$ cat src/rtl/alu_pkg.sv
// Shared definitions for the ALU and the multi-cycle sequencer that drives it.
package alu_pkg;

  // ALUOp encodings understood by the shared 8-bit ALU
  localparam logic [2:0] ALU_LD  = 3'b000;
  localparam logic [2:0] ALU_SHR = 3'b001;
  localparam logic [2:0] ALU_ADD = 3'b010;
  localparam logic [2:0] ALU_XOR = 3'b100;

  // Extended operations run by the sequencer
  typedef enum logic [1:0] {
    ADD16 = 2'b00,
    XOR16 = 2'b01,
    MUL8  = 2'b10,
    RSVD  = 2'b11
  } seq_op_t;

  // Sequencer states
  typedef enum logic [2:0] {
    IDLE = 3'd0,
    LO   = 3'd1,
    HI   = 3'd2,
    MUL  = 3'd3,
    DONE = 3'd4
  } seq_state_t;

endpackage

$ cat src/rtl/alu_seq.sv
// Multi-cycle sequencer: runs 16-bit ADD/XOR and 8x8 shift-add multiply
// on the shared 8-bit combinational ALU, owning its inputs while busy.
import alu_pkg::*;

module alu_seq #(
  parameter int MUL_ITER = 8
) (
  input  logic        clk,
  input  logic        rst_n,
  input  logic        start,
  input  logic [1:0]  op,
  input  logic [15:0] a_in,
  input  logic [15:0] b_in,
  output logic        busy,
  output logic        done,
  output logic [15:0] result,
  output logic        carry_flag,
  output logic        err,
  output logic [2:0]  alu_op,
  output logic [7:0]  alu_a,
  output logic [7:0]  alu_b,
  output logic        alu_cin,
  input  logic [7:0]  alu_rslt,
  input  logic        alu_cout
);

  localparam int CNT_W = $clog2(MUL_ITER + 1);

  seq_state_t  state_reg, state_next;
  seq_op_t     op_reg;
  logic [15:0] a_reg, b_reg;
  logic [7:0]  hi_reg, lo_reg;
  logic [CNT_W-1:0] cnt_reg;
  logic        c_reg;
  logic [15:0] result_reg;
  logic        carry_reg;
  logic        err_reg;

  // Product register after the current shift-add step
  logic [15:0] p_step;
  assign p_step = {alu_cout, alu_rslt, lo_reg[7:1]};

  // The last multiply iteration is the one where the counter goes 1 -> 0
  logic mul_last;
  assign mul_last = (cnt_reg == CNT_W'(1));

  // State register
  always_ff @(posedge clk) begin
    if (!rst_n) state_reg <= IDLE;
    else        state_reg <= state_next;
  end

  // Next-state logic and ALU drive; ALU inputs are parked at zero when idle
  always_comb begin
    state_next = state_reg;
    alu_op     = ALU_LD;
    alu_a      = 8'h00;
    alu_b      = 8'h00;
    alu_cin    = 1'b0;
    case (state_reg)
      IDLE: begin
        if (start) begin
          if (op == 2'b10)      state_next = MUL;
          else if (op == 2'b11) state_next = DONE;
          else                  state_next = LO;
        end
      end
      LO: begin
        alu_op     = (op_reg == XOR16) ? ALU_XOR : ALU_ADD;
        alu_a      = a_reg[7:0];
        alu_b      = b_reg[7:0];
        state_next = HI;
      end
      HI: begin
        alu_op     = (op_reg == XOR16) ? ALU_XOR : ALU_ADD;
        alu_a      = a_reg[15:8];
        alu_b      = b_reg[15:8];
        alu_cin    = (op_reg == ADD16) ? c_reg : 1'b0;
        state_next = DONE;
      end
      MUL: begin
        alu_op = ALU_ADD;
        alu_a  = hi_reg;
        alu_b  = lo_reg[0] ? a_reg[7:0] : 8'h00;
        if (mul_last) state_next = DONE;
      end
      DONE: state_next = IDLE;
      default: state_next = IDLE;
    endcase
  end

  // Operand latch, partial products and completion results
  always_ff @(posedge clk) begin
    if (!rst_n) begin
      op_reg     <= ADD16;
      a_reg      <= 16'h0000;
      b_reg      <= 16'h0000;
      hi_reg     <= 8'h00;
      lo_reg     <= 8'h00;
      cnt_reg    <= '0;
      c_reg      <= 1'b0;
      result_reg <= 16'h0000;
      carry_reg  <= 1'b0;
      err_reg    <= 1'b0;
    end else begin
      case (state_reg)
        IDLE: begin
          if (start) begin
            a_reg   <= a_in;
            b_reg   <= b_in;
            op_reg  <= seq_op_t'(op);
            err_reg <= (op == 2'b11);
            hi_reg  <= 8'h00;
            lo_reg  <= b_in[7:0];
            cnt_reg <= CNT_W'(MUL_ITER);
            c_reg   <= 1'b0;
            // Reserved op completes immediately with a zero result
            if (op == 2'b11) begin
              result_reg <= 16'h0000;
              carry_reg  <= 1'b0;
            end
          end
        end
        LO: begin
          result_reg[7:0] <= alu_rslt;
          c_reg           <= alu_cout;
        end
        HI: begin
          result_reg[15:8] <= alu_rslt;
          carry_reg        <= (op_reg == ADD16) ? alu_cout : 1'b0;
        end
        MUL: begin
          {hi_reg, lo_reg} <= p_step;
          cnt_reg          <= cnt_reg - CNT_W'(1);
          if (mul_last) begin
            result_reg <= p_step;
            carry_reg  <= 1'b0;
          end
        end
        default: ;
      endcase
    end
  end

  assign busy       = (state_reg != IDLE);
  assign done       = (state_reg == DONE);
  assign result     = result_reg;
  assign carry_flag = carry_reg;
  assign err        = err_reg;

endmodule

$ cat config.mk
export PLATFORM = ihp-sg13g2
export DESIGN_NAME = alu_seq
export DESIGN_NICKNAME = d
export VERILOG_FILES = /design/src/rtl/alu_pkg.sv /design/src/rtl/alu_seq.sv
export SDC_FILE = /design/constraint.sdc
export NUM_CORES = 1
export LEC_CHECK = 0
export ABC_AREA = 0
export BUFFER_PORTS_ARGS = -buffer_cell sg13g2_buf_2
export CORE_UTILIZATION = 40
export CTS_BUF_LIST = sg13g2_buf_4 sg13g2_buf_8 sg13g2_buf_16
export DETAILED_ROUTE_END_ITERATION = 8
export MAX_ROUTING_LAYER = Metal4
export PLACE_DENSITY = 0.73
export SETUP_SLACK_MARGIN = 0.05
export SYNTH_ARGS = -nofsm -noshare
export SYNTH_HDL_FRONTEND = slang
export SYNTH_SLANG_ARGS = --single-unit
$ cat constraint.sdc
create_clock -name clk -period 1.62 [get_ports clk]
set_input_delay 0.405 -clock clk [delete_from_list [all_inputs] [get_ports clk]]
set_output_delay 0.405 -clock clk [all_outputs]
set_load 0.01 [all_outputs]
==> out/summary.txt, run 1 <==
Slew Limit Headroom - 87.06%
Core Region - 17,780 um2
P_leak - 565.4 nW
Port Buffers - 84
Max-fanout violation count - 1
Root Buffer - buf_4
Drt pass-1 iters - 4
First-pass GRT wire length - 26,110 um
Syn avg cell area - 15.74 um2
Area growth from synthesis to layout - 31.96%
Grt total ovfl - 0
Number of fill cells in the layout - 1,014
Gate power share - 8.8%
Post-Place Setup Slack - 0.2067 ns
Outcome - finished with violations
Switching share of total power - 17.78%
Final net count - 718
Cell variety after synth - 31
Crit path max fanout - 8
Post-synthesis sequential area ratio - 51.00%
Clk_skew - 0.003979 ns
Largest net degree at the start of global routing - 17
CTS Buf Count - 17
Complex-gate fraction of the synthesized area - 18.18%
Via count - 3,798
Max-Cap Viols - 0
Final setup viols - 16
Via density - 5.635
Mapped cell area - 7301 um2
Metal2 wire length - 9299 um
CP arrival - 1.29 ns
Hpwl dp - 13,520 um
Min cycle time layout - 1.697 ns
Cell internal pwr - 4.371 mW
Cell Area, Placed - 8588 um2
Worst IR drop on VDD - 7.442 mV
Routed wire length - 16,950 um
Placed Cells - 641
Final setup TNS - -0.7721 ns
Mux cell area share after synthesis - 1.988%
WL Metal4 - 630 um
Final Cell Area - 9634 um2
Drt drc - 0
Clock share of power - 40.3%
Startpoint Class - flop
Area of the multi-input gates - 3034 um2
Max Fclk - 589.4 MHz
RSZ-0062 raised after global routing - true
Syn. warnings - 1
Pwr Density - 551.9 nW/um2
Worst EP required - 1.21 ns
FP Rows - 35
Fraction of layout cells with a size suffix above 1 - 20.33%
Count of pins over their slew limit - 0
Chip width - 170.1 um
DR WL/cell - 25.15 um
Post-CTS Hold Buffers - 0
Initial antenna violation count - 0
Reg area - 3727 um2
H-tree depth - 4
Max Buffers Root-to-Sink - 2
Initial Utilization - 41.06%
Ant diodes - 0
Simple-gate share of the synthesized area - 20.83%
Yosys reg bits - 76
Final ANT Viol Nets - 0
CP endpoint kind - output port
Sequential power share - 50.9%
Number of global-route vias before repair - 3,882
Total power - 5.318 mW
I/O pin total - 86
CTS clk-pin slew, worst paths - 0.04 ns
Final Hold Fails - 0
Setup CP Type - flop to output port
Net Switching - 0.9456 mW
Final WS setup - -0.07654 ns
Period utilisation layout - 104.7%
CTS tree - built
Well Taps - 0
Worst min path class - primary input to flop
Failing checks - max-fanout violations, negative setup slack
Non-Filler Instances - 674
Clk Latency, worst-skew pair - 0.45 ns
Metal3 wire len - 7018 um
Worst-Margin Slew - 0.3244 ns
Xor/xnor share of the synthesized area - 0%
Largest family of logic cells by synthesized area - simple AND/OR/NAND/NOR gates
Die ar. - 28,940 um2
Placer Congestion - 0.6299
Top Metal Used - Metal4
Total global-route track usage - 11.12%
Die Y - 170.1 um
Iteration-0 DRC Markers - 259
Clock Sinks - 76
Cell count after synthesis - 464
-- cells in the final DEF, fill, tap and decap left out, types with 18 or more instances in the layout --
cell type  count
nand2_1      115
buf_2         89
tiehi         76
dfrbpq_1      74
a21oi_1       68
buf_1         50
a22oi_1       27
o21ai_1       27
nor2_1        18
nand3_1       18
-- cells by family (layout without fill, tap and decap cells) --
| kind of cell | Yosys count | count (layout) |
|---|---|---|
| AND/OR/NAND/NOR | 190 | 190 |
| AO/OA/AOI/OAI | 135 | 135 |
| flip-flops | 76 | 76 |
| buffers and inverters | 53 | 188 |
| multiplexers | 8 | 8 |
| other | 2 | 77 |
-- layout make-up --
class                      count  share of cell area [%]
sequential                    76                   38.68
multi-input combinational    333                   31.49
timing repair buffer         153                   15.20
clock buffer                  17                   7.684
tie                           77                   5.800
inverter                      14                  0.9228
clock inverter                 4                  0.2260
-- through the flow --
stage / utilization, % / hold slack, ns
floorplan: - / 0.2776
global placement: 48.30 / 0.2862
detailed placement: 48.30 / 0.2877
CTS: 53.52 / 0.1007
global route: 54.18 / 0.08886
finish: 54.18 / 0.1185
-- metal layers --
layer / track usage (%) / up-vias
Metal2: 21.16 / 1693
Metal3: 11.94 / 112
Metal5: - / -
Metal4: 0 / 0
Metal1: - / 1993
-- worst max-delay path, cell delays in order, from the launching register on --
cell      delay [ns]
dfrbpq_2        0.20
nor2b_2         0.13
and2_1          0.13
nand2_2         0.14
o21ai_1         0.13
buf_2           0.11
-- synthesized netlist by cell type --
| cell type | instances | area, um2 |
|---|---|---|
| a21o_1 | 9 | 114.3 |
| a21oi_1 | 68 | 616.9 |
| a221oi_1 | 4 | 58.06 |
| a22oi_1 | 27 | 292.9 |
| and2_1 | 6 | 54.43 |
| buf_1 | 15 | 108.9 |
| buf_16 | 1 | 45.36 |
| buf_2 | 10 | 90.72 |
| buf_4 | 7 | 101.6 |
| buf_8 | 6 | 141.5 |
| dfrbpq_1 | 76 | 3723 |
| inv_1 | 13 | 70.76 |
| inv_4 | 1 | 10.89 |
| mux2_1 | 8 | 145.2 |
| nand2_1 | 118 | 856.4 |
| nand2_2 | 1 | 10.89 |
| nand2b_1 | 3 | 27.22 |
| nand3_1 | 18 | 163.3 |
| nand3b_1 | 4 | 50.80 |
| nand4_1 | 8 | 87.09 |
| nor2_1 | 21 | 152.4 |
| nor2_2 | 1 | 10.89 |
| nor2b_1 | 1 | 9.072 |
| nor2b_2 | 2 | 25.40 |
| nor3_1 | 2 | 18.14 |
| nor3_2 | 1 | 16.33 |
| nor4_1 | 1 | 10.89 |
| o21ai_1 | 27 | 244.9 |
| or2_1 | 3 | 27.22 |
| tiehi | 1 | 7.258 |
| tielo | 1 | 7.258 |
-- worst paths after layout --
check	cells after the start	startpoint	slack [ns]	to
hold reg to reg	2	result[7]$_SDFFE_PN0P_	0.30	result[7]$_SDFFE_PN0P_
setup / recovery	5	state_reg[0]$_SDFFE_PN0P_	-0.08	alu_b[6]
hold / removal	3	a_in[0]	0.12	a_reg[0]$_SDFFE_PN0P_
setup reg to reg	8	state_reg[0]$_SDFFE_PN0P_	0.19	b_reg[12]$_SDFFE_PN0P_
-- power by group through the flow --
stage                     registers (mW)  logic, mW  clock network [mW]
after global routing                2.71      0.517                2.26
after CTS                           2.71      0.443                2.17
after floorplan                     2.72      0.289                   0
after global placement              2.73      0.406                   0
after detailed placement            2.73      0.419                   0
final                               2.71      0.467                2.14
-- timing repair --
item,in CTS,in global routing
pin swaps,8,7
setup endpoints to repair,20,21
setup buffers,6,6
resized for setup,22,9
No activity file was read; power rests on OpenSTA's default activity.
==> run 2: changes to the inputs <==
REMOVE_ABC_BUFFERS = 1   (was default)
clock period = 1.75 ns   (was 1.62 ns; I/O delays follow)
==> run 2 against run 1 <==
The flow still finishes with violations (max-fanout violations, negative setup slack). Clock skew rose by 0.0011 ns. Die area is the same. Final area is 0.38% lower. Clock power down 7%. First-iteration DRC count is 24% lower. Critical endpoint is now lo_reg[1]$_SDFFE_PN0P_.
==> out/summary.txt, run 2 (synthesis gave the netlist of run 1 again) <==
Outcome - finished with violations
Failing checks - max-fanout violations, negative setup slack
Post-CTS Hold Buffers - 0 (unchanged)
WHS - 0.1515 ns (+0.03296 ns)
CTS clk-pin slew, worst paths - 0.04 ns (about the same)
Die Y - 170.1 um (unchanged)
Largest net degree at the start of global routing - 17 (unchanged)
Clk_skew - 0.005064 ns (+0.001085 ns)
Count of pins over their slew limit - 0 (unchanged)
First-pass GRT wire length - 25,230 um (-3.4%)
Final net count - 719 (+0.14%)
Max Buffers Root-to-Sink - 2 (unchanged)
Via density - 5.766 (+2.3%)
Final Hold Fails - 0 (unchanged)
Area growth from synthesis to layout - 31.46%
RSZ-0062 raised after global routing - true
Worst EP required - 2.08 ns (+0.87 ns)
Post-Place Setup Slack - 0.2804 ns (+0.07375 ns)
Total power - 4.904 mW (-7.8%)
CTS tree - built
DR WL/cell - 24.81 um (-1.3%)
Clk Latency, worst-skew pair - 0.46 ns (about the same)
Max-fanout violation count - 1 (unchanged)
CTS Buf Count - 17 (unchanged)
Ant diodes - 0 (unchanged)
Min cycle time layout - 1.751 ns
Iteration-0 DRC Markers - 197 (-24%)
Clock Sinks - 76 (unchanged)
Startpoint Class - flop
Grt total ovfl - 0 (unchanged)
Crit path max fanout - 8 (unchanged)
Number of global-route vias before repair - 3,916 (+0.88%)
Root Buffer - buf_4
H-tree depth - 4 (unchanged)
CP endpoint kind - flop
P_leak - 567.5 nW (+0.37%)
Worst IR drop on VDD - 6.461 mV (-13%)
Most frequent cells in the layout - 116 x nand2_1, 89 x buf_2, 76 x tiehi
Delay of the slowest critical-path stage - 0.20 ns (about the same)
Commonest non-fill, non-tap cell in the layout - nand2_1
Worst min path class - primary input to flop
Fin util - 53.98% (-0.20 points)
Drt drc - 0 (unchanged)
Hpwl dp - 12,750 um (-5.7%)
Max Fclk - 571.1 MHz
Final WS setup - -0.001011 ns (+0.07553 ns)
I/O pin total - 86 (unchanged)
Placed Cells - 634 (-1.1%)
Die ar. - 28,940 um2 (unchanged)
Non-Filler Instances - 675 (+0.15%)
Via count - 3,892 (+2.5%)
Worst-Margin Slew - 0.3293 ns (+0.004865 ns)
Initial Utilization - 41.06% (unchanged)
FP Rows - 35 (unchanged)
Core Region - 17,780 um2 (unchanged)
Crit path cell chain - nor2b_2 > buf_1 > buf_1 > buf_1 > buf_1 > buf_1 > buf_1 > buf_1 > buf_1 > buf_1 > buf_1 > buf_1 > a22oi_1 > buf_4 > nand2_1 > a21oi_2
Routed wire length - 16,750 um (-1.2%)
Initial antenna violation count - 0 (unchanged)
Period utilisation layout - 100.1%
Fraction of layout cells with a size suffix above 1 - 21.04% (+0.71 points)
Max-Cap Viols - 0 (unchanged)
Final ANT Viol Nets - 0 (unchanged)
Final Cell Area - 9598 um2 (-0.38%)
Port Buffers - 84 (unchanged)
Slew Limit Headroom - 86.87% (-0.19 points)
CP most frequent cell - buf_1
CP arrival - 2.08 ns (+0.79 ns)
Setup CP Type - flop to flop
Drt pass-1 iters - 4 (unchanged)
Slowest library cell on the worst path - dfrbpq_2
Chip width - 170.1 um (unchanged)
Cell Area, Placed - 8506 um2 (-0.95%)
Placer Congestion - 0.6158 (-2.2%)
Final setup TNS - -0.001011 ns (+0.7711 ns)
Well Taps - 0 (unchanged)
Total global-route track usage - 10.67% (-0.44 points)
Final setup viols - 1 (-15)
Pwr Density - 510.9 nW/um2 (-7.4%)
-- run 2: cell types whose count changed in the layout (fill, tap and decap cells not counted), moves of 4 or more --
cell / before / now
a21oi_1: 68 / 64
buf_1: 50 / 55
nor2_1: 18 / 14
nor2_2: 4 / 8
a21oi_2: 0 / 4
buf_8: 10 / 5
-- run 2: what timing repair did --
action | 4_1_cts | 5_1_grt
endpoints found under the setup margin | 18 | 19
setup buffers | 9 | 11
gates resized for setup | 20 | 15
pin swaps | 5 | 7
-- run 2: path summary, 6_finish.rpt --
kind                                   from                endpoint  slack, ns  cells past startpoint
hold reg to reg      result[4]$_SDFFE_PN0P_  result[4]$_SDFFE_PN0P_       0.30                      2
setup / recovery  state_reg[0]$_SDFFE_PN0P_  lo_reg[1]$_SDFFE_PN0P_     -0.001                     16
hold / removal                     b_in[10]  b_reg[10]$_SDFFE_PN0P_       0.15                      3
setup reg to reg  state_reg[0]$_SDFFE_PN0P_  lo_reg[1]$_SDFFE_PN0P_     -0.001                     16
-- run 2: area by class of cell --
cell class              instances  area [um2]
flip-flops and latches         76        3729
tie cells                      77       558.8
fillers                      1012        8183
clock inverters                 4       21.77
multi-input cells             333        3070
inverters                      14       81.65
clock buffers                  17       740.3
repair buffers                154        1397
-- run 2: routing by layer --
metal   track usage [%]  vias up  wire length [um]  share of wire (%)
Metal4           0.2365        0              1013                6.0
Metal5                -        -                 0                  0
Metal3            11.91      144              7194                 43
Metal1                -     1983                 -                  -
Metal2            19.50     1765              8539                 51
-- run 2: critical path, delay by kind of cell, from the launching register on --
kind | cells | cell delay (ns)
simple gates | 2 | 0.19
buf+inv | 12 | 0.99
compound gates | 2 | 0.27
flops | 1 | 0.20
-- run 2: where the power goes --
part	switching, mW	internal [mW]
Combinational	0.254	0.167
Clock	0.574	1.40
Sequential	0.0381	2.47
Total	0.866	4.04
==> run 3: changes to the inputs <==
ABC_AREA = 1   (was 0)
==> run 3 against run 2 <==
The run ends with max-fanout violations unresolved. Core utilization up 1.6 points. Die area fell by 1.3%. Hold slack worse by 0.016 ns. Setup slack better by 0.039 ns. Critical endpoint is now alu_op[1].
==> out/summary.txt, run 3 <==
Outcome - finished with violations
Failing checks - max-fanout violations
RSZ-0062 raised after global routing - true
Period utilisation layout - 97.85% (-2.2 points)
Max-fanout violation count - 1 (unchanged)
Iteration-0 DRC Markers - 285 (+45%)
Worst EP required - 1.31 ns (-0.77 ns)
Cell family with most CP delay - buffers and inverters
Slowest library cell on the worst path - dfrbpq_2
Die Y - 169.0 um (-0.63%)
Final Hold Fails - 0 (unchanged)
Grt Metal4 use - 0.1763% (-0.060 points)
Largest net degree at the start of global routing - 17 (unchanged)
Max-Cap Viols - 0 (unchanged)
Mapped cell area - 7185 um2 (-1.6%)
Worst IR drop on VDD - 6.353 mV (-1.7%)
Commonest non-fill, non-tap cell in the layout - buf_2
CTS clk-pin slew, worst paths - 0.04 ns (about the same)
Metal3 usage - 11.99% (+0.088 points)
Worst min path class - primary input to flop
Initial antenna violation count - 0 (unchanged)
Ant diodes - 0 (unchanged)
Delay of the slowest critical-path stage - 0.22 ns (+0.02 ns)
Initial Utilization - 40.70% (-0.36 points)
WP buf/inv - 4 (-8)
Drt drc - 0 (unchanged)
Most frequent cell after synthesis - dfrbpq_1
P_leak - 555.9 nW (-2.0%)
CP endpoint kind - output port
Syn avg cell area - 14.63 um2 (-7.0%)
CTS Buf Count - 17 (unchanged)
Setup CP Type - flop to output port
Placed Cells - 676 (+6.6%)
Crit path cell chain - inv_4 > nand2_2 > nor2_2 > buf_8 > buf_8 > nor2_2 > o21ai_1 > buf_2
Routed wire length - 16,060 um (-4.1%)
Most Used Layer, Global Route - Metal2
Via count - 3,866 (-0.67%)
Core Region - 17,650 um2 (-0.71%)
Placer Congestion - 0.6477 (+5.2%)
Chip width - 169.0 um (-0.63%)
Hpwl dp - 12,040 um (-5.6%)
Grt total ovfl - 0 (unchanged)
Cell taking the most area after synthesis - dfrbpq_1
Yosys reg bits - 76 (unchanged)
Max Fclk - 584.0 MHz (+2.3%)
Max Buffers Root-to-Sink - 2 (unchanged)
Final ANT Viol Nets - 0 (unchanged)
Well Taps - 0 (unchanged)
Fin util - 55.54% (+1.6 points)
Die ar. - 28,570 um2 (-1.3%)
Clk_skew - 0.01701 ns (+0.01195 ns)
Clock Sinks - 76 (unchanged)
Count of pins over their slew limit - 0 (unchanged)
DR WL/cell - 22.28 um (-10%)
CTS tree - built
Clk Latency, worst-skew pair - 0.46 ns (about the same)
Pwr Density - 590.8 nW/um2 (+16%)
Most frequent cells in the layout - 91 x buf_2, 76 x tiehi, 73 x dfrbpq_1
I/O pin total - 86 (unchanged)
Cell variety after synth - 25 (-19%)
Final WS setup - 0.03759 ns (+0.03860 ns)
Metal2 Track Usage GR - 20.11% (+0.60 points)
Drt pass-1 iters - 4 (unchanged)
Area growth from synthesis to layout - 36.46%
Min cycle time layout - 1.712 ns (-0.03860 ns)
Number of global-route vias before repair - 3,934 (+0.46%)
Syn. warnings - 1 (unchanged)
Post-synthesis sequential area ratio - 51.82% (+0.82 points)
Slew Limit Headroom - 86.77% (-0.096 points)
FP Rows - 35 (unchanged)
Post-CTS Hold Buffers - 0 (unchanged)
Final setup TNS - 0 ns (+0.001011 ns)
Crit path max fanout - 4 (-4)
Startpoint Class - flop
Post-Place Setup Slack - 0.3006 ns (+0.02022 ns)
Cell count after synthesis - 491 (+5.8%)
Root Buffer - buf_4
Final net count - 765 (+6.4%)
Most instantiated cells after synthesis - 76 x dfrbpq_1, 64 x a21oi_1, 57 x nor2_1
CP arrival - 1.27 ns (-0.81 ns)
Worst-Margin Slew - 0.3317 ns (+0.002408 ns)
Total global-route track usage - 10.88% (+0.20 points)
Final setup viols - 0 (-1)
Top cell type's share of synthesized area - 51.82% (+0.82 points)
H-tree depth - 4 (unchanged)
Number of fill cells in the layout - 974 (-3.8%)
Synth area leaders - dfrbpq_1 52%, a21oi_1 8.1%, nor2_1 5.8%
Total power - 5.792 mW (+18%)
First-pass GRT wire length - 25,040 um (-0.74%)
Via density - 5.362 (-7.0%)
Fraction of layout cells with a size suffix above 1 - 19.97% (-1.1 points)
Non-Filler Instances - 721 (+6.8%)
Port Buffers - 84 (unchanged)
Most used DFF post-synth - dfrbpq_1
[run 3: cells by family (layout without fill, tap and decap cells)]
| kind of cell | after synthesis | after routing | synth area share [%] |
|---|---|---|---|
| AO/OA/AOI/OAI | 114 | 114 | 14.62 |
| AND/OR/NAND/NOR | 224 | 224 | 26.09 |
| buffers and inverters | 75 | 230 | 7.273 |
| other | 2 | 77 | 0.2020 |
| flip-flops | 76 | 76 | 51.82 |
[run 3: routing by layer]
layer	vias to the layer above	part of all wire (%)	wire length [um]
Metal3	121	44	6988
Metal4	0	5.5	880
Metal2	1705	51	8195
Metal5	-	0	0
Metal1	2040	-	-
[run 3: repair_timing]
action	CTS	global route
setup endpoints to repair	18	27
pin swaps	2	8
resized for setup	16	14
setup buffers	25	5
[run 3: path summary, 6_finish.rpt]
path                                           startpoint                 endpoint  slack [ns]  cells past startpoint
worst min register to register    cnt_reg[3]$_SDFFE_PN0P_  cnt_reg[3]$_SDFFE_PN0P_        0.31                      2
worst min-delay path                             b_in[14]   b_reg[14]$_SDFFE_PN0P_        0.14                      3
worst max-delay path            state_reg[1]$_SDFFE_PN0P_                alu_op[1]        0.04                      8
worst max register to register  state_reg[1]$_SDFFE_PN0P_   result[8]$_SDFFE_PN0P_        0.23                     16
[run 3: stage by stage]
step | hold slack (ns) | area (um2)
after CTS | 0.1228 | 9680
after global routing | 0.1072 | 9805
after global placement | 0.2883 | 8658
after detailed placement | 0.3003 | 8658
after floorplan | 0.2781 | 7483
final | 0.1350 | 9805
[run 3: layout make-up]
type / instances / area (um2) / area share (%)
Clock buffer: 17 / 740.3 / 7.550
Clock inverter: 4 / 21.77 / 0.2221
Inverter: 48 / 275.8 / 2.813
Multi-Input combinational cell: 338 / 2936 / 29.94
Sequential cell: 76 / 3729 / 38.03
Tie cell: 77 / 558.8 / 5.699
Timing Repair Buffer: 161 / 1544 / 15.75
[run 3: worst reg2reg max path, stage by stage, from the launching register on]
cell,delay [ns]
dfrbpq_2,0.23
nand2_2,0.08
buf_1,0.07
buf_1,0.08
buf_1,0.08
buf_1,0.07
buf_1,0.07
buf_1,0.06
buf_1,0.06
buf_1,0.07
buf_1,0.08
buf_2,0.12
nor3_1,0.11
nor2_1,0.05
nand3_1,0.05
nand2_1,0.06
nor2b_1,0.05
[run 3: report_power, final]
group	switching (mW)	total [mW]	internal (mW)
registers	0.0887	2.77	2.68
logic	0.562	1.05	0.485
clock network	0.568	1.97	1.40
total	1.22	5.79	4.57
